This run uses the IHP SG13G2 PDK with a modified .lib file. The gates' delay, capacitance and power values were changed, so the results differ from those of the original IHP SG13G2. The other PDK files (.lef, .gds, wire RC) are unchanged.

File: config.mk
export PLATFORM = ihp-sg13g2
export DESIGN_NAME = duty_cycle_monitor
export DESIGN_NICKNAME = d
export VERILOG_FILES = /design/src/rtl/duty_mon_pkg.sv /design/src/rtl/sync_edge_detect.sv /design/src/rtl/duty_cycle_monitor.sv
export SDC_FILE = /design/constraint.sdc
export NUM_CORES = 1
export LEC_CHECK = 0
export ABC_CLOCK_PERIOD_IN_PS = 2400
export BUFFER_PORTS_ARGS = -buffer_cell sg13g2_buf_2
export CAP_MARGIN = 40
export CORE_UTILIZATION = 40
export CTS_CLUSTER_DIAMETER = 80
export DETAILED_ROUTE_END_ITERATION = 6
export LIB_FILES = /design/modified/sg13g2_stdcell_typ_1p20V_25C.lib
export PLACE_DENSITY = 0.57
export SETUP_SLACK_MARGIN = 0.15
export SLEW_MARGIN = 20
export SYNTH_ARGS = -nofsm -noshare
export SYNTH_HDL_FRONTEND = slang
export SYNTH_SLANG_ARGS = --single-unit
File: constraint.sdc
create_clock -name clock -period 2.4 [get_ports clock]
set_clock_uncertainty 0.1 [all_clocks]
set_input_delay 0.36 -clock clock [delete_from_list [all_inputs] [get_ports clock]]
set_output_delay 0.36 -clock clock [all_outputs]
set_load 0.01 [all_outputs]
File: src/rtl/duty_mon_pkg.sv
// rtl/duty_mon_pkg.sv - shared types and defaults for the duty cycle monitor
//  Contents:
//   CNT_W_DEF    default width of the high/low/idle counters
//   mon_state_t  measurement FSM states (ARM, MEAS_HIGH, MEAS_LOW)
package duty_mon_pkg;

  localparam int CNT_W_DEF = 8;

  typedef enum logic [1:0] {
    ARM       = 2'd0,
    MEAS_HIGH = 2'd1,
    MEAS_LOW  = 2'd2
  } mon_state_t;

endpackage

File: src/rtl/sync_edge_detect.sv
// rtl/sync_edge_detect.sv - input synchronizer with registered-level edge detect
//  Ports:
//   clock   in   sampling clock, posedge
//   reset   in   synchronous, active-high; clears sync chain and prev flop
//   sig_in  in   asynchronous level to be sampled
//   s       out  synchronized level (last sync stage)
//   rise    out  s went 0->1 this cycle
//   fall    out  s went 1->0 this cycle
module sync_edge_detect #(
  parameter int SYNC_STAGES = 2
) (
  input  logic clock,
  input  logic reset,
  input  logic sig_in,
  output logic s,
  output logic rise,
  output logic fall
);

  logic [SYNC_STAGES-1:0] sync_q;
  logic                   prev_q;

  always_ff @(posedge clock) begin
    if (reset) begin
      sync_q <= '0;
      prev_q <= 1'b0;
    end else begin
      sync_q <= {sync_q[SYNC_STAGES-2:0], sig_in};
      prev_q <= sync_q[SYNC_STAGES-1];
    end
  end

  assign s    = sync_q[SYNC_STAGES-1];
  assign rise = s & ~prev_q;
  assign fall = ~s & prev_q;

endmodule

File: src/rtl/duty_cycle_monitor.sv
// rtl/duty_cycle_monitor.sv - measures high/low time of a slow sampled clock
//  Ports:
//   clock        in   fast sampling clock, posedge
//   reset        in   synchronous, active-high
//   sig_in       in   monitored divided clock (asynchronous)
//   enable       in   1 = measure, 0 = return to ARM with counters cleared
//   high_cnt     out  cycles high in last complete period
//   low_cnt      out  cycles low in last complete period
//   period       out  high_cnt + low_cnt (one bit wider)
//   meas_valid   out  one-cycle pulse when the result registers update
//   duty_ok      out  |high_cnt - low_cnt| <= TOL for last measurement
//   stuck        out  sticky: no edge seen within TIMEOUT cycles
//   stuck_level  out  synchronized level captured when stuck was set
module duty_cycle_monitor
  import duty_mon_pkg::*;
#(
  parameter int CNT_W       = CNT_W_DEF,
  parameter int TOL         = 1,
  parameter int TIMEOUT     = 255,
  parameter int SYNC_STAGES = 2
) (
  input  logic             clock,
  input  logic             reset,
  input  logic             sig_in,
  input  logic             enable,
  output logic [CNT_W-1:0] high_cnt,
  output logic [CNT_W-1:0] low_cnt,
  output logic [CNT_W:0]   period,
  output logic             meas_valid,
  output logic             duty_ok,
  output logic             stuck,
  output logic             stuck_level
);

  localparam logic [CNT_W-1:0] TIMEOUT_V = CNT_W'(TIMEOUT);
  localparam logic [CNT_W:0]   TOL_V     = (CNT_W+1)'(TOL);
  localparam logic [CNT_W-1:0] ONE_V     = CNT_W'(1);

  logic s;
  logic rise;
  logic fall;

  sync_edge_detect #(
    .SYNC_STAGES (SYNC_STAGES)
  ) u_sync (
    .clock  (clock),
    .reset  (reset),
    .sig_in (sig_in),
    .s      (s),
    .rise   (rise),
    .fall   (fall)
  );

  mon_state_t       state_q;
  mon_state_t       state_d;
  logic [CNT_W-1:0] hcnt;
  logic [CNT_W-1:0] lcnt;
  logic [CNT_W-1:0] idle;

  // Per-cycle control strobes decoded from the state and edges
  logic go_high;
  logic go_low;
  logic do_meas;
  logic inc_high;
  logic inc_low;
  logic inc_idle;
  logic timeout;

  // ---------------------------------------------------------------------
  // State register
  // ---------------------------------------------------------------------
  always_ff @(posedge clock) begin
    if (reset) begin
      state_q <= ARM;
    end else begin
      state_q <= state_d;
    end
  end

  // ---------------------------------------------------------------------
  // Next-state logic; an edge always wins over a timeout in the same cycle
  // ---------------------------------------------------------------------
  always_comb begin
    state_d = state_q;
    if (!enable) begin
      state_d = ARM;
    end else begin
      case (state_q)
        ARM: begin
          if (rise) state_d = MEAS_HIGH;
        end
        MEAS_HIGH: begin
          if (fall)                    state_d = MEAS_LOW;
          else if (hcnt == TIMEOUT_V)  state_d = ARM;
        end
        MEAS_LOW: begin
          if (rise)                    state_d = MEAS_HIGH;
          else if (lcnt == TIMEOUT_V)  state_d = ARM;
        end
        default: state_d = ARM;
      endcase
    end
  end

  // ---------------------------------------------------------------------
  // Output (strobe) decode
  // ---------------------------------------------------------------------
  always_comb begin
    go_high  = 1'b0;
    go_low   = 1'b0;
    do_meas  = 1'b0;
    inc_high = 1'b0;
    inc_low  = 1'b0;
    inc_idle = 1'b0;
    timeout  = 1'b0;
    if (enable) begin
      case (state_q)
        ARM: begin
          go_high  = rise;
          inc_idle = !rise && (idle != TIMEOUT_V);
          timeout  = !rise && (idle == TIMEOUT_V);
        end
        MEAS_HIGH: begin
          go_low   = fall;
          inc_high = !fall && (hcnt != TIMEOUT_V);
          timeout  = !fall && (hcnt == TIMEOUT_V);
        end
        MEAS_LOW: begin
          go_high  = rise;
          do_meas  = rise;
          inc_low  = !rise && (lcnt != TIMEOUT_V);
          timeout  = !rise && (lcnt == TIMEOUT_V);
        end
        default: begin
          go_high = 1'b0;
        end
      endcase
    end
  end

  // ---------------------------------------------------------------------
  // Counters. The edge cycle itself counts as the first cycle of a level,
  // so a new level starts its counter at 1. TIMEOUT bounds every counter,
  // so no wrap is possible.
  // ---------------------------------------------------------------------
  always_ff @(posedge clock) begin
    if (reset || !enable || timeout) begin
      hcnt <= '0;
      lcnt <= '0;
      idle <= '0;
    end else begin
      if (go_high) begin
        hcnt <= ONE_V;
        lcnt <= '0;
        idle <= '0;
      end
      if (go_low)   lcnt <= ONE_V;
      if (inc_high) hcnt <= hcnt + ONE_V;
      if (inc_low)  lcnt <= lcnt + ONE_V;
      if (inc_idle) idle <= idle + ONE_V;
    end
  end

  // ---------------------------------------------------------------------
  // Result compare: widen by one bit so the difference carries its sign
  // ---------------------------------------------------------------------
  logic [CNT_W:0] sum_w;
  logic [CNT_W:0] diff_w;
  logic [CNT_W:0] abs_w;
  logic           within_tol;

  always_comb begin
    sum_w      = {1'b0, hcnt} + {1'b0, lcnt};
    diff_w     = {1'b0, hcnt} - {1'b0, lcnt};
    abs_w      = diff_w[CNT_W] ? ((CNT_W+1)'(0) - diff_w) : diff_w;
    within_tol = (abs_w <= TOL_V);
  end

  // ---------------------------------------------------------------------
  // Result registers; held between measurements and across enable=0
  // ---------------------------------------------------------------------
  always_ff @(posedge clock) begin
    if (reset) begin
      high_cnt    <= '0;
      low_cnt     <= '0;
      period      <= '0;
      meas_valid  <= 1'b0;
      duty_ok     <= 1'b0;
      stuck       <= 1'b0;
      stuck_level <= 1'b0;
    end else begin
      meas_valid <= do_meas;
      if (do_meas) begin
        high_cnt <= hcnt;
        low_cnt  <= lcnt;
        period   <= sum_w;
        duty_ok  <= within_tol;
        stuck    <= 1'b0;
      end else if (timeout) begin
        stuck       <= 1'b1;
        stuck_level <= s;
      end
    end
  end

endmodule

File: ihp-sg13g2_excerpts/config.mk
# Excerpt of ihp-sg13g2/config.mk
# The design's config.mk overrides what is set with ?=.
export DONT_USE_CELLS += \
sg13g2_lgcp_1 \
sg13g2_sighold \
sg13g2_slgcp_1 \
sg13g2_dfrbp_2
export CORE_MARGIN ?= 17.5
export PLACE_DENSITY ?= 0.65
export MIN_ROUTING_LAYER    ?= Metal2
export MAX_ROUTING_LAYER    ?= Metal5
File: ihp-sg13g2_excerpts/tech.lef
# Excerpt of ihp-sg13g2/lef/sg13g2_tech.lef
LAYER Metal2
  TYPE ROUTING ;
  DIRECTION VERTICAL ;
  PITCH 0.48 ;
  WIDTH 0.20 ;
END Metal2
LAYER Metal3
  TYPE ROUTING ;
  DIRECTION HORIZONTAL ;
  PITCH 0.42 ;
  WIDTH 0.20 ;
END Metal3
LAYER Metal4
  TYPE ROUTING ;
  DIRECTION VERTICAL ;
  PITCH 0.48 ;
  WIDTH 0.20 ;
END Metal4
LAYER Metal5
  TYPE ROUTING ;
  DIRECTION HORIZONTAL ;
  PITCH 0.42 ;
  WIDTH 0.20 ;
END Metal5
# Excerpt of ihp-sg13g2/lef/sg13g2_stdcell.lef
SITE CoreSite
  CLASS CORE ;
  SIZE 0.48 BY 3.78 ;
END CoreSite
File: ihp-sg13g2_excerpts/setRC.tcl
# Excerpt of ihp-sg13g2/setRC.tcl
# Resistance in kohm and capacitance in pF, per um of wire. Final timing uses extracted values instead.
set_layer_rc -layer Metal2 -resistance 2.53519E-03 -capacitance 1.69121E-04
set_layer_rc -layer Metal3 -resistance 1.54329E-03 -capacitance 1.82832E-04
set_layer_rc -layer Metal4 -resistance 6.31424E-04 -capacitance 1.66454E-04
set_layer_rc -layer Metal5 -resistance 6.84051E-04 -capacitance 8.57431E-05
set_wire_rc -signal -resistance 2.07259E-03 -capacitance 1.73072E-04
set_wire_rc -clock -resistance 2.48603E-03 -capacitance 1.44812E-04
File: ihp-sg13g2_excerpts/modified/cells.lib
/* Modified .lib (not the original IHP SG13G2 values) */
/* Excerpt of the modified library that the flow read. It holds, for a selection of cell families,
   the type with the most total area after synthesis (run 1). Some cells of the worst setup path
   after synthesis (run 1) are included. Delay tables are given for some arcs of that path, cut to
   the rows and columns near its slews and loads. Where several tables fit an arc's edges, the
   slowest sets its delay; tables that set no delay on this path are left out. Further tables are
   examples, with their first few index points only. Everything else is left out. */
/* /design/modified/sg13g2_stdcell_typ_1p20V_25C.lib (modified) */
library (sg13g2_stdcell_typ_1p20V_25C) {
  delay_model : table_lookup;
  capacitive_load_unit (1,pf);
  leakage_power_unit : "1pW";
  time_unit : "1ns";
  voltage_unit : "1V";
  nom_voltage : 1.2;
  power_lut_template (POWER_7x7ds1) {
    variable_1 : input_transition_time;
    variable_2 : total_output_net_capacitance;
  }
  lu_table_template (TIMING_DELAY_7x7ds1) {
    variable_1 : input_net_transition;
    variable_2 : total_output_net_capacitance;
  }
  power_lut_template (passive_POWER_7x1ds1) {
    variable_1 : input_transition_time;
  }
  cell (sg13g2_a221oi_1) {
    area : 14.5152;
    pin (Y) {
      direction : "output";
      function : "!((A1*A2)+(B1*B2)+C1)";
      timing () {
        related_pin : "B1";
        timing_sense : negative_unate;
        timing_type : combinational;
        when : "(A1 * !A2 * B2 * !C1)";
        cell_fall (TIMING_DELAY_7x7ds1) {
          index_1 ("0.0186, 0.0966");
          index_2 ("0.001, 0.0234");
          values ( \
            "0.0658061, 0.202382", \
            "0.111219, 0.263328" \
          );
        }
      }
    }
    pin (A1) {
      direction : "input";
      capacitance : 0.00323354;
    }
    pin (A2) {
      direction : "input";
      capacitance : 0.00327269;
    }
    pin (B1) {
      direction : "input";
      capacitance : 0.00318774;
    }
    pin (B2) {
      direction : "input";
      capacitance : 0.00329244;
    }
    pin (C1) {
      direction : "input";
      capacitance : 0.00311293;
    }
  }
  cell (sg13g2_a22oi_1) {
    area : 10.8486;
    cell_leakage_power : 226.35;
    pin (Y) {
      direction : "output";
      function : "!((A1*A2)+(B1*B2))";
      internal_power () {
        related_pin : "B2";
        rise_power (POWER_7x7ds1) {
          index_1 ("0.0186, 0.0966");
          index_2 ("0.001, 0.0234, 0.039");
          values ( \
            "0.00377474, 0.00413118, 0.00411397", \
            "0.00338846, 0.00380134, 0.00388947" \
          );
        }
      }
    }
    pin (A1) {
      direction : "input";
      capacitance : 0.00338293;
    }
    pin (A2) {
      direction : "input";
      capacitance : 0.0033743;
    }
    pin (B1) {
      direction : "input";
      capacitance : 0.00331128;
    }
    pin (B2) {
      direction : "input";
      capacitance : 0.00328678;
    }
  }
  cell (sg13g2_and2_1) {
    area : 9.072;
    cell_leakage_power : 299.99;
    pin (X) {
      direction : "output";
      function : "(A*B)";
      timing () {
        related_pin : "A";
        timing_sense : positive_unate;
        timing_type : combinational;
        cell_rise (TIMING_DELAY_7x7ds1) {
          index_1 ("0.0186, 0.0966");
          index_2 ("0.001, 0.0234");
          values ( \
            "0.0822089, 0.167502", \
            "0.122124, 0.208624" \
          );
        }
      }
    }
    pin (A) {
      direction : "input";
      capacitance : 0.00223745;
    }
    pin (B) {
      direction : "input";
      capacitance : 0.00223179;
    }
  }
  cell (sg13g2_buf_1) {
    area : 7.2576;
    cell_leakage_power : 159.96;
    pin (X) {
      direction : "output";
      function : "A";
      timing () {
        related_pin : "A";
        timing_sense : positive_unate;
        timing_type : combinational;
        cell_rise (TIMING_DELAY_7x7ds1) {
          index_1 ("0.0186, 0.0966");
          index_2 ("0.001, 0.0234");
          values ( \
            "0.0611321, 0.141837", \
            "0.102058, 0.18355" \
          );
        }
      }
    }
    pin (A) {
      direction : "input";
      capacitance : 0.00199178;
    }
  }
  cell (sg13g2_dfrbpq_1) {
    area : 48.9888;
    cell_leakage_power : 551.357;
    pin (Q) {
      direction : "output";
      function : "IQ";
      timing () {
        related_pin : "CLK";
        timing_sense : non_unate;
        timing_type : rising_edge;
        cell_rise (TIMING_DELAY_7x7ds1) {
          index_1 ("0.0186, 0.0966");
          index_2 ("0.001, 0.0234");
          values ( \
            "0.217274, 0.307963", \
            "0.269497, 0.360986" \
          );
        }
      }
    }
    pin (CLK) {
      direction : "input";
      capacitance : 0.00204956;
      internal_power () {
        rise_power (passive_POWER_7x1ds1) {
          index_1 ("0.0186, 0.0966, 0.174");
          values ( \
            "0.0112677, 0.0108737, 0.0109006" \
          );
        }
      }
    }
    pin (D) {
      direction : "input";
      capacitance : 0.00105052;
    }
    pin (RESET_B) {
      direction : "input";
      capacitance : 0.00376413;
    }
    ff (IQ,IQN) {
      clear : "RESET_B'";
      clocked_on : "CLK";
      next_state : "D";
    }
  }
  cell (sg13g2_inv_1) {
    area : 5.4432;
    cell_leakage_power : 139.237;
    pin (Y) {
      direction : "output";
      function : "!(A)";
      timing () {
        related_pin : "A";
        timing_sense : negative_unate;
        timing_type : combinational;
        cell_rise (TIMING_DELAY_7x7ds1) {
          index_1 ("0.0186, 0.0966, 0.174");
          index_2 ("0.001, 0.0234, 0.039");
          values ( \
            "0.01748, 0.0721624, 0.108916", \
            "0.0338584, 0.108272, 0.146491", \
            "0.0420404, 0.136876, 0.179551" \
          );
        }
      }
    }
    pin (A) {
      direction : "input";
      capacitance : 0.00212191;
    }
  }
  cell (sg13g2_mux2_1) {
    area : 18.144;
    cell_leakage_power : 517.312;
    pin (X) {
      direction : "output";
      function : "(!S*A0)+(S*A1)";
      timing () {
        related_pin : "S";
        timing_sense : negative_unate;
        timing_type : combinational;
        when : "(A0 * !A1)";
        cell_fall (TIMING_DELAY_7x7ds1) {
          index_1 ("0.0186, 0.0966");
          index_2 ("0.001, 0.0234");
          values ( \
            "0.135835, 0.20059", \
            "0.168552, 0.233237" \
          );
        }
      }
    }
    pin (A0) {
      direction : "input";
      capacitance : 0.00236347;
    }
    pin (A1) {
      direction : "input";
      capacitance : 0.00245192;
    }
    pin (S) {
      direction : "input";
      capacitance : 0.00429276;
    }
  }
  cell (sg13g2_nand2_1) {
    area : 7.2576;
    cell_leakage_power : 114.556;
    pin (Y) {
      direction : "output";
      function : "!(A*B)";
      timing () {
        related_pin : "A";
        timing_sense : negative_unate;
        timing_type : combinational;
        cell_rise (TIMING_DELAY_7x7ds1) {
          index_1 ("0.0186, 0.0966");
          index_2 ("0.001, 0.0234");
          values ( \
            "0.0188559, 0.072094", \
            "0.0362756, 0.107496" \
          );
        }
      }
    }
    pin (A) {
      direction : "input";
      capacitance : 0.0026262;
    }
    pin (B) {
      direction : "input";
      capacitance : 0.00271009;
    }
  }
  cell (sg13g2_nor2_1) {
    area : 7.2576;
    cell_leakage_power : 165.018;
    pin (Y) {
      direction : "output";
      function : "!(A+B)";
      internal_power () {
        related_pin : "B";
        rise_power (POWER_7x7ds1) {
          index_1 ("0.0186, 0.0966");
          index_2 ("0.001, 0.0234");
          values ( \
            "0.00281261, 0.00333868", \
            "0.00270757, 0.00301975" \
          );
        }
      }
    }
    pin (A) {
      direction : "input";
      capacitance : 0.00261498;
    }
    pin (B) {
      direction : "input";
      capacitance : 0.00251039;
    }
  }
  cell (sg13g2_nor3_2) {
    area : 16.3296;
    pin (Y) {
      direction : "output";
      function : "!(A+B+C)";
      timing () {
        related_pin : "B";
        timing_sense : negative_unate;
        timing_type : combinational;
        cell_rise (TIMING_DELAY_7x7ds1) {
          index_1 ("0.0966, 0.174");
          index_2 ("0.001, 0.0468, 0.078");
          values ( \
            "0.0794268, 0.265654, 0.388289", \
            "0.0923864, 0.288961, 0.41183" \
          );
        }
      }
    }
    pin (A) {
      direction : "input";
      capacitance : 0.00495333;
    }
    pin (B) {
      direction : "input";
      capacitance : 0.00494655;
    }
    pin (C) {
      direction : "input";
      capacitance : 0.00479179;
    }
  }
  cell (sg13g2_o21ai_1) {
    area : 9.072;
    cell_leakage_power : 155.767;
    pin (Y) {
      direction : "output";
      function : "!((A1+A2)*B1)";
      timing () {
        related_pin : "A1";
        timing_sense : negative_unate;
        timing_type : combinational;
        cell_rise (TIMING_DELAY_7x7ds1) {
          index_1 ("0.0186, 0.0966");
          index_2 ("0.001, 0.0234");
          values ( \
            "0.0909044, 0.304133", \
            "0.129674, 0.348204" \
          );
        }
      }
    }
    pin (A1) {
      direction : "input";
      capacitance : 0.00323669;
    }
    pin (A2) {
      direction : "input";
      capacitance : 0.00320698;
    }
    pin (B1) {
      direction : "input";
      capacitance : 0.00308124;
    }
  }
  cell (sg13g2_or2_1) {
    area : 9.072;
    cell_leakage_power : 143.619;
    pin (X) {
      direction : "output";
      function : "(A+B)";
      timing () {
        related_pin : "A";
        timing_sense : positive_unate;
        timing_type : combinational;
        cell_rise (TIMING_DELAY_7x7ds1) {
          index_1 ("0.0966, 0.174");
          index_2 ("0.001, 0.0234");
          values ( \
            "0.126266, 0.216038", \
            "0.158621, 0.249566" \
          );
        }
      }
    }
    pin (A) {
      direction : "input";
      capacitance : 0.00237;
    }
    pin (B) {
      direction : "input";
      capacitance : 0.00220524;
    }
  }
  cell (sg13g2_tiehi) {
    area : 7.2576;
    cell_leakage_power : 113.81;
    pin (L_HI) {
      direction : "output";
      function : "1";
    }
  }
  cell (sg13g2_xnor2_1) {
    area : 14.5152;
    cell_leakage_power : 274.621;
    pin (Y) {
      direction : "output";
      function : "!(A^B)";
      timing () {
        related_pin : "A";
        timing_sense : non_unate;
        timing_type : combinational;
        cell_rise (TIMING_DELAY_7x7ds1) {
          index_1 ("0.0186, 0.0966");
          index_2 ("0.001, 0.0234");
          values ( \
            "0.083226, 0.285215", \
            "0.125365, 0.334432" \
          );
        }
      }
    }
    pin (A) {
      direction : "input";
      capacitance : 0.00427256;
    }
    pin (B) {
      direction : "input";
      capacitance : 0.00386712;
    }
  }
}
(results with the modified .lib)
Yosys cells after proc, flatten, opt, wreduce, memory -nomap -nowiden
Cells that the tools add are included.
{ "word_totals": {"romBits": 0, "regBits": 58, "latch_bits": 0, "ramBits": 0, "wordCells": 84, "mem_count": 0} }
{ "op_classes": {"n_eq_ne": 11, "n_addsub": 6, "multipliers": 0, "n_mux": 27, "n_lt_le_gt_ge": 1, "n_bitwise": 6, "shift": 0, "n_div": 0, "reduce_logical": 20} }
{ "ops": {"columns": ["operator", "count"], "rows": [
  ["$mux 8", 6],
  ["$add 8x1->8 const B", 3],
  ["$eq 8x8->1 const B", 3],
  ["$ne 8x8->1 const B", 3],
  ["$mux 1", 13],
  ["$mux 2", 5],
  ["$add 8x8->9", 1],
  ["$le 9x1->1 const B", 1],
  ["$mux 9", 1],
  ["$sub 1x9->9 const A", 1],
  ["$sub 8x8->9", 1],
  ["$logic_and 1x1->1", 6],
  ["$ne 3x3->1 const B", 2],
  ["$pmux 2 s3", 1],
  ["$reduce_or 2->1", 3],
  ["$not 1->1", 4],
  ["$reduce_bool 2->1", 2],
  ["$logic_not 1->1", 3],
  ["$pmux 1 s3", 1],
  ["$reduce_and 3->1", 1],
  ["$reduce_bool 3->1", 1],
  ["$and 1x1->1", 2],
  ["$eq 2x1->1 const B", 1],
  ["$eq 2x2->1 const B", 1],
  ["other kinds (4)", 5]
]} }

Logic depth before layout (Yosys ltp)
Gate-level depths: netlist (run 1).
{ "logic_depth": {"ltp_word": 7, "depth_mapped": 11, "depth_no_buf": 9} }

Cells and area by module
Synthesis (run 1) repeated with hierarchy kept, for this count alone.
{ "hier_totals": {"hier_cells": 457, "hier_area_um2": 6599.6} }
{ "by_module_without_submodules": {"columns": ["module", "n_inst", "seq_area_each_um2", "area_each_um2", "cells_per_inst"], "rows": [
  ["duty_cycle_monitor", 1, 2694.4, 6389.1, 448],
  ["sync_edge_detect", 1, 147.0, 210.5, 9]
]} }

Worst setup path before layout (run 1)
OpenSTA, ideal clock, no wires.
{ "synth_timing": {"path_kind": "reg-to-reg", "from": "reg lcnt[0]", "to": "reg duty_ok", "setup_time_ns": 0.196, "setup_slack_ns": 0.443, "t_required_ns": 2.104, "t_arrival_ns": 1.661, "synth_period_minus_slack_ns": 1.957, "path_stages_with_launch": 10, "cell_sequence": "dfrbpq_1 nor2b_2 a21o_1 a221oi_1 nor3_2 a22oi_1 a221oi_1 or2_1 mux2_1 a22oi_1"} }
{ "synth_between": {"elab_chain_cells": 4} }
{ "synth_lines": {"columns": ["element", "line", "text"], "rows": [
  ["start: declaration", "duty_cycle_monitor.sv:57", "logic [CNT_W-1:0] lcnt;"],
  ["start signal: assignment", "duty_cycle_monitor.sv:159", "if (inc_low) lcnt <= lcnt + ONE_V;"],
  ["$sub 8x8->9 *", "duty_cycle_monitor.sv:174", "diff_w = {1'b0, hcnt} - {1'b0, lcnt};"],
  ["$sub 1x9->9", "duty_cycle_monitor.sv:175", "abs_w = diff_w[CNT_W] ? ((CNT_W+1)'(0) - diff_w) : diff_w;"],
  ["$mux 9 *", "duty_cycle_monitor.sv:175", null],
  ["$le 9x1->1 *", "duty_cycle_monitor.sv:176", "within_tol = (abs_w <= TOL_V);"],
  ["end signal: assignment", "duty_cycle_monitor.sv:197", "duty_ok <= within_tol;"],
  ["end: declaration", "duty_cycle_monitor.sv:30", "output logic duty_ok,"]
]} }
Mark *: on every way between the ends. The rest lies on a longest branch, timed or not.
A chain may end at the register's enable or synchronous reset.

Worst setup path after layout (run 1)
{ "layout_timing": {"from": "reg lcnt[1]", "to": "reg lcnt[6]"} }
{ "layout_between": {"elab_chain_cells": 5} }
{ "layout_lines": {"columns": ["element", "line", "text"], "rows": [
  ["$eq 8x8->1 or $ne 8x8->1 (tied branches)", "duty_cycle_monitor.sv:132, duty_cycle_monitor.sv:131", null],
  ["$logic_and 1x1->1 (on tied branches)", "duty_cycle_monitor.sv:132, duty_cycle_monitor.sv:131", null],
  ["$pmux 1 s3 or $mux 1 (tied branches)", "duty_cycle_monitor.sv:117", "case (state_q)"],
  ["$mux 1", "duty_cycle_monitor.sv:116", "if (enable) begin"],
  ["$logic_or 1x1->1, or another cell as far along", "duty_cycle_monitor.sv:147", "if (reset || !enable || timeout) begin"]
]} }
Several ways; a longest one is shown, not always the timed one.

Use of the excerpt's cells after synthesis (run 1)
{ "synth_cell_usage": {"columns": ["cell_type", "count", "total_area_um2"], "rows": [
  ["dfrbpq_1", 58, 2841.4],
  ["a22oi_1", 38, 412.2],
  ["nor2_1", 52, 377.4],
  ["o21ai_1", 29, 263.1],
  ["nand2_1", 33, 239.5],
  ["inv_1", 36, 196.0],
  ["xnor2_1", 10, 145.2],
  ["buf_1", 16, 116.1],
  ["a221oi_1", 5, 72.6],
  ["and2_1", 8, 72.6],
  ["mux2_1", 4, 72.6],
  ["or2_1", 5, 45.4],
  ["nor3_2", 2, 32.7],
  ["tiehi", 1, 7.3],
  ["types not in the excerpt (16)", 117, 1219.3],
  ["all cells", 414, 6113.1]
]} }

Cell delays on the worst setup path before layout (run 1)
OpenSTA, ideal clock, no wires.
{ "synth_launch": {"path_kind": "reg-to-reg", "launch_clk_at_ns": 0.0000} }
{ "synth_arcs": {"columns": ["cell_type", "arc", "edge_in_out", "in_slew_ns", "fanout", "load_pF", "arc_delay_ns", "t_out_ns"], "rows": [
  ["dfrbpq_1", "CLK->Q", "rise->rise", 0.0000, 4, 0.0098, 0.2403, 0.2403],
  ["nor2b_2", "B_N->Y", "rise->rise", 0.0708, 7, 0.0216, 0.1469, 0.3872],
  ["a21o_1", "A2->X", "rise->rise", 0.0967, 1, 0.0032, 0.1798, 0.5670],
  ["a221oi_1", "B1->Y", "rise->fall", 0.0433, 2, 0.0076, 0.1218, 0.6889],
  ["nor3_2", "B->Y", "fall->rise", 0.1397, 7, 0.0221, 0.1753, 0.8641],
  ["a22oi_1", "B1->Y", "rise->fall", 0.1605, 1, 0.0032, 0.1292, 0.9933],
  ["a221oi_1", "B2->Y", "fall->rise", 0.0989, 1, 0.0024, 0.2148, 1.2080],
  ["or2_1", "A->X", "rise->rise", 0.1484, 3, 0.0108, 0.1873, 1.3954],
  ["mux2_1", "S->X", "rise->fall", 0.0766, 1, 0.0033, 0.1669, 1.5622],
  ["a22oi_1", "A2->Y", "fall->rise", 0.0360, 1, 0.0010, 0.0984, 1.6606]
]} }
{ "synth_capture": {"t_arrival_ns": 1.6606, "t_required_ns": 2.1040, "setup_slack_ns": 0.4433} }

(results with the modified .lib)
==> metrics.csv, run 1 <==
stage,metric,value,unit
drt,wirelength,11300,um
timing,final.min_clock_period,2100,ps
drt,remaining_drc_errors,0,
flow_run,cap_violations,0,
critical_path,worst_r2r_path_depth,11,
critical_path,worstSetupEndpointType,flip-flop,
global_route,global_route.usage.metal3,0.106,
worst_hold_path,timing.hold.worst.class,in2reg,
global_route,antenna_found_initial,0,
critical_path,max_stage_delay,290,ps
timing,fin_setup_tns,0,ps
floorplanning,core_rows,32,
timing,timing.final.max_slew_violations,0,
final_layout,layout.cells.most_common,sg13g2_tiehi,
clocking,cts_sinks,58,
drt,dr_wl_metal4,154,um
logic_synthesis,synth_seq_cells,58,
clocking,cts_root_buf,sg13g2_buf_4,
drt,metal2Wirelength,6010,um
status,outcome,"complete, but fails checks",
critical_path,timing_worst_setup_path_type,reg2reg,
placed_design,dp.final_hpwl,8560,um
critical_path,worst-endpoint-required,2540,ps
floorplanning,floorplan.io_pins,33,
timing,max_slew_headroom,0.877,
drt,detailroute.via_count,3044,
drt,detail_route.iter0.violations,136,
final_layout,final_core_utilization,0.496,
global_route,gr-max-usage-layer,Metal2,
drt,wl_metal3,5130,um
critical_path,r2r_end,lcnt[6],
critical_path,worstPathCellList,"buf_1, and4_1, and2_2, nand2_1, o21ai_1, buf_1, nor2_1, nor3_2, a21oi_1, a21oi_1, nor2b_1",
floorplanning,core,14900,um2
worst_hold_path,holdPathEnd,u_sync.sync_q[0],
floorplanning,initial_core_util,0.410,
logic_synthesis,post_synth_design_cell_area,6110,um2
global_route,vias_in_the_first_global_route,3049,
power,vdd_drop_max,3690,uV
global_route,metal4_usage,0,
final_layout,mostFrequentLayoutCells,"sg13g2_tiehi (58), sg13g2_nor2_1 (52), sg13g2_dfrbpq_1 (51), sg13g2_inv_1 (42), sg13g2_a22oi_1 (38)",
worst_hold_path,hold_start,reset,
critical_path,r2r_setup_slack,300,ps
timing,drv_fanout,1,
placed_design,gp_congestion,0.480,
logic_synthesis,post_synthesis_cell_count,414,
drt,avgRoutedWirePerCell,20.7,um
clocking,tritoncts,built,
clocking,clk_transition_reported_paths,40,ps
final_layout,filler_cell_count,929,
floorplanning,tap_cells,0,
power,power_leakage,924,nW
status,failed_checks,max-fanout violations,
critical_path,critical_path.startpoint_type,flip-flop,
global_route,overflow,0,
final_layout,syn_to_final_growth,21.0,%
clocking,cts-buffers-inserted,17,
placed_design,buffer_ports.inserted,32,
clocking,cts-root-to-sink-buffers,2,
floorplanning,die-area,25200,um2
critical_path,critical_path_arrival,2240,ps
global_route,metal2_use_gr,0.150,
critical_path,crit_slowest_cell,sg13g2_dfrbpq_2,
global_route,grt_start_max_net_pins,17,
logic_synthesis,postSynthAreaPerCell,14.8,um2
final_layout,n_antenna_cell,0,
drt,ant_nets,0,
power,power_density,332,nW/um2
global_route,grt_util_all_layers,0.0629,
timing,grt_setup_unrepaired,true,
timing,timing.final.setup_violations,0,
drt,detailed_route_vias_per_instance,5.59,
global_route,grt_pass1_wl,18200,um
timing,timing.fmax,476,MHz
timing,hold_violations,0,
critical_path,timing.critical_path.fanout_max,7,
timing,fin_crit_sh,0.875,
final_layout,design.final.nets,545,
logic_synthesis,yosysSeqAreaShare,0.465,
logic_synthesis,ys.warnings.count,1,
floorplanning,dieWidth,159,um
clocking,worstSkewPairLatency,410,ps
floorplanning,die_height,159,um
final_layout,drive_gt1_frac,0.130,
logic_synthesis,synth.distinct_cells,30,
timing,worst_pin_slew,309,ps
clocking,cts-htree-levels,4,
drt,drtPass1Iterations,4,
critical_path,regToRegStartpoint,lcnt[1],
worst_hold_path,timing.hold.worst_path_depth,2,
==> worst max-delay path by stage <==
stage	startpoint	end	slack (ps)	cells past startpoint
finish	lcnt[1]	lcnt[6]	300	11
global route	hcnt[1]	duty_ok	130	9
CTS	lcnt[2]	lcnt[7]	190	9
detailed placement	lcnt[2]	lcnt[7]	220	9
global placement	lcnt[0]	lcnt[7]	200	10
floorplan	lcnt[0]	duty_ok	440	9
==> metal layers <==
layer,part of all wire,up-vias
Metal5,0,-
Metal1,-,1658
Metal2,0.53,1341
Metal4,0.014,0
Metal3,0.45,45
==> cells by family after synthesis <==
kind of cell,share of synthesized area
buffers and inverters,0.0730
AOI/OAI and AO/OA,0.179
other,0.00119
and+or+nand+nor,0.240
DFF,0.465
xor gates and xnor gates,0.0309
muxes,0.0119
==> layout make-up <==
class / instances / area, um2 / share of cell area
Clock inverter: 6 / 32.7 / 0.00441
Clock buffer: 17 / 392 / 0.0530
Timing Repair Buffer: 77 / 668 / 0.0902
Tie cell: 58 / 421 / 0.0569
Multi-Input combinational cell: 293 / 2840 / 0.383
Sequential cell: 58 / 2850 / 0.386
Inverter: 36 / 196 / 0.0265
==> power by group <==
group / internal [mW] / switching, mW
Combinational: 0.0178 / 0.0322
Sequential: 1.33 / 0.00151
Clock: 0.806 / 0.266
==> synth_stat cells (all sizes together) <==
cell type,number,area share
a21o,5,0.010
a21oi,31,0.046
a221oi,5,0.012
a22oi,38,0.067
and2,8,0.012
and3,4,0.0083
and4,3,0.0071
buf,26,0.041
dfrbpq,58,0.46
inv,36,0.032
mux2,4,0.012
nand2,33,0.039
nand2b,11,0.016
nand3,8,0.012
nand3b,8,0.017
nand4,1,0.0018
nor2,52,0.062
nor2b,21,0.032
nor3,10,0.017
nor4,2,0.0036
o21ai,29,0.043
or2,5,0.0074
or3,2,0.0042
tiehi,1,0.0012
xnor2,10,0.024
xor2,3,0.0071
==> worst max-delay path, delay by kind of cell, from the launching register on <==
| kind | cells | cell delay (ps) |
|---|---|---|
| flip-flops | 1 | 290 |
| buffers and inverters | 2 | 260 |
| AO/OA/AOI/OAI | 3 | 480 |
| AND/OR/NAND/NOR | 6 | 810 |
==> what timing repair did <==
item,CTS,global route
endpoints found under the setup margin,0,29
hold buffers,0,1
resized for setup,0,15
endpoints found under the hold margin,0,1
setup buffers,0,9
==> state kept, by name (all words and copies together), names as in the netlist, 2 cells and up <==
| signal | flops |
|---|---|
| low_cnt | 8 |
| period | 9 |
| hcnt | 8 |
| idle | 8 |
| high_cnt | 8 |
| lcnt | 8 |
| u_sync.sync_q | 2 |
| state_q | 2 |
==> through the flow <==
stage / cell area (um2) / hold slack [ps] / setup slack, ps / total power, mW / cells
after floorplan: 6530 / 208 / 443 / 1.39 / 471
after global placement: 6840 / 225 / 199 / 1.40 / 512
after detailed placement: 6840 / 225 / 222 / 1.40 / 512
after CTS: 7270 / 6.47 / 189 / 2.47 / 535
after global routing: 7400 / 18.8 / 129 / 2.54 / 545
final: 7400 / 47.3 / 301 / 2.46 / 545
Power figures use the tool's default switching activity.
==> inputs of run 2 (changes only) <==
--- a/config.mk
+++ b/config.mk
@@ -12,4 +12,5 @@
 export CTS_CLUSTER_DIAMETER = 80
 export DETAILED_ROUTE_END_ITERATION = 6
+export HOLD_SLACK_MARGIN = 0.1
 export LIB_FILES = /design/modified/sg13g2_stdcell_typ_1p20V_25C.lib
 export PLACE_DENSITY = 0.57
==> constraint.sdc (replaced) <==
create_clock -name clock -period 2.4 [get_ports clock]
set_clock_uncertainty 0.1 [all_clocks]
set_input_delay 0.48 -clock clock [delete_from_list [all_inputs] [get_ports clock]]
set_output_delay 0.48 -clock clock [all_outputs]
set_load 0.01 [all_outputs]
(results with the modified .lib)
==> metrics.csv, run 2 (synthesized netlist as in run 1, its figures left out) <==
stage,metric,value,unit
final_layout,mostFrequentLayoutCells,"sg13g2_tiehi (58), sg13g2_nor2_1 (52), sg13g2_dfrbpq_1 (52), sg13g2_inv_1 (42), sg13g2_buf_2 (39)",
timing,fin_crit_sh,0.880,
placed_design,buffer_ports.inserted,32,
timing,timing.final.setup_violations,0,
floorplanning,dieWidth,159,um
floorplanning,core_rows,32,
placed_design,gp_congestion,0.488,
floorplanning,die-area,25200,um2
final_layout,filler_cell_count,934,
critical_path,worst_r2r_path_depth,11,
floorplanning,tap_cells,0,
final_layout,syn_to_final_growth,20.4,%
status,failed_checks,max-fanout violations,
timing,timing.fmax,474,MHz
timing,final.min_clock_period,2110,ps
critical_path,regToRegStartpoint,lcnt[0],
final_layout,drive_gt1_frac,0.127,
floorplanning,core,14900,um2
critical_path,worst-endpoint-required,2500,ps
placed_design,dp.final_hpwl,8670,um
drt,detail_route.iter0.violations,139,
timing,worst_pin_slew,272,ps
critical_path,critPathLaunch,lcnt[0],
clocking,worstSkewPairLatency,390,ps
clocking,cts_root_buf,sg13g2_buf_4,
drt,wirelength,11400,um
global_route,grt_pass1_wl,18200,um
worst_hold_path,timing.hold.worst.class,in2reg,
final_layout,largest_register_ffs,9,
global_route,grt_start_max_net_pins,17,
floorplanning,die_height,159,um
global_route,grt_util_all_layers,0.0630,
critical_path,critical_path_arrival,2210,ps
final_layout,n_antenna_cell,0,
timing,grt_setup_unrepaired,true,
floorplanning,floorplan.io_pins,33,
timing,hold_violations,0,
clocking,clk_transition_reported_paths,40,ps
clocking,cts_hold_repair.buffers,0,
final_layout,layout.cells.most_common,sg13g2_tiehi,
power,power_leakage,926,nW
clocking,cts-htree-levels,4,
critical_path,r2r_end,duty_ok,
drt,detailroute.via_count,3046,
global_route,vias_in_the_first_global_route,3003,
drt,avgRoutedWirePerCell,20.9,um
power,power_density,331,nW/um2
timing,drv_fanout,1,
floorplanning,initial_core_util,0.410,
critical_path,crit_slowest_cell,sg13g2_dfrbpq_2,
final_layout,design.final.nets,544,
flow_run,cap_violations,0,
critical_path,crit_buf_inv,2,
drt,drtPass1Iterations,4,
timing,fin_setup_tns,0,ps
global_route,antenna_found_initial,0,
critical_path,worstSetupEndpointType,flip-flop,
critical_path,critical_path.startpoint_type,flip-flop,
power,vdd_drop_max,4340,uV
clocking,cts-root-to-sink-buffers,2,
timing,max_slew_headroom,0.891,
status,outcome,"complete, but fails checks",
critical_path,timing_worst_setup_path_type,reg2reg,
clocking,cts_sinks,58,
critical_path,r2r_setup_slack,290,ps
global_route,overflow,0,
clocking,tritoncts,built,
critical_path,worst-path-stages,11,
final_layout,max_flop_register,period,
clocking,cts-buffers-inserted,17,
critical_path,worstPathCellList,"nor2b_2, buf_2, a221oi_1, buf_2, o21ai_1, nor2b_1, a21oi_1, a21oi_2, o21ai_1, a21o_1, a22oi_1",
critical_path,crit_family,compound AO/OA/AOI/OAI gates,
critical_path,worstSetupEndpoint,duty_ok,
power,fin_total_pwr,2.44,mW
drt,ant_nets,0,
drt,detailed_route_vias_per_instance,5.60,
drt,remaining_drc_errors,0,
critical_path,max_stage_delay,300,ps
timing,timing.final.max_slew_violations,0,
critical_path,timing.critical_path.fanout_max,6,
## run 2: final cells by class
| class | instances | area, um2 | share of cell area |
|---|---|---|---|
| timing repair buffer | 76 | 639 | 0.0867 |
| tie | 58 | 421 | 0.0572 |
| sequential | 58 | 2850 | 0.387 |
| clock buffer | 17 | 392 | 0.0532 |
| clock inverter | 6 | 32.7 | 0.00444 |
| multi-input combinational | 293 | 2830 | 0.384 |
| inverter | 36 | 196 | 0.0266 |
## run 2: metrics by stage
step	setup WS, ps	area (um2)	hold WS (ps)	utilization	cells
floorplan	443	6530	208	-	471
global placement	210	6860	225	0.460	515
detailed placement	195	6860	222	0.460	515
CTS	155	7280	128	0.488	538
global route	131	7360	113	0.493	544
finish	289	7360	155	0.493	544
## run 2: worst register-to-register path: stages, from the launching register on
cell and delay, ps:
sg13g2_dfrbpq_2 300, sg13g2_nor2b_2 120, sg13g2_buf_2 140, sg13g2_a221oi_1 120, sg13g2_buf_2 150, sg13g2_o21ai_1 190, sg13g2_nor2b_1 160, sg13g2_a21oi_1 130
sg13g2_a21oi_2 140, sg13g2_o21ai_1 100, sg13g2_a21o_1 170, sg13g2_a22oi_1 90
## run 2: worst min-delay path by stage
stage	cells past startpoint	end	startpoint	slack, ps
6_report	2	u_sync.sync_q[0]	sig_in	150
5_1_grt	2	u_sync.sync_q[0]	sig_in	110
4_1_cts	2	u_sync.sync_q[0]	sig_in	130
3_5_place_dp	1	u_sync.sync_q[1]	u_sync.sync_q[0]	220
3_3_place_gp	1	u_sync.sync_q[1]	u_sync.sync_q[0]	220
2_1_floorplan	1	u_sync.sync_q[1]	u_sync.sync_q[0]	210
## run 2: repair_timing
action / 4_1_cts / 5_1_grt
setup endpoints to repair: 0 / 27
resized for setup: 0 / 12
setup buffers: 0 / 6
## run 2: power breakdown
part           switching [mW]  internal (mW)  total, mW
sequential            0.00149           1.34       1.34
combinational          0.0326         0.0175     0.0501
clock                   0.249          0.803       1.05
total                   0.283           2.16       2.44
## run 2: routing by layer
metal   vias to the layer above  routed length [um]  track usage
Metal4                        0                 313     0.000713
Metal2                     1337                5990        0.154
Metal5                        -                   0            0
Metal3                       59                5090        0.103
Metal1                     1650                   -            -
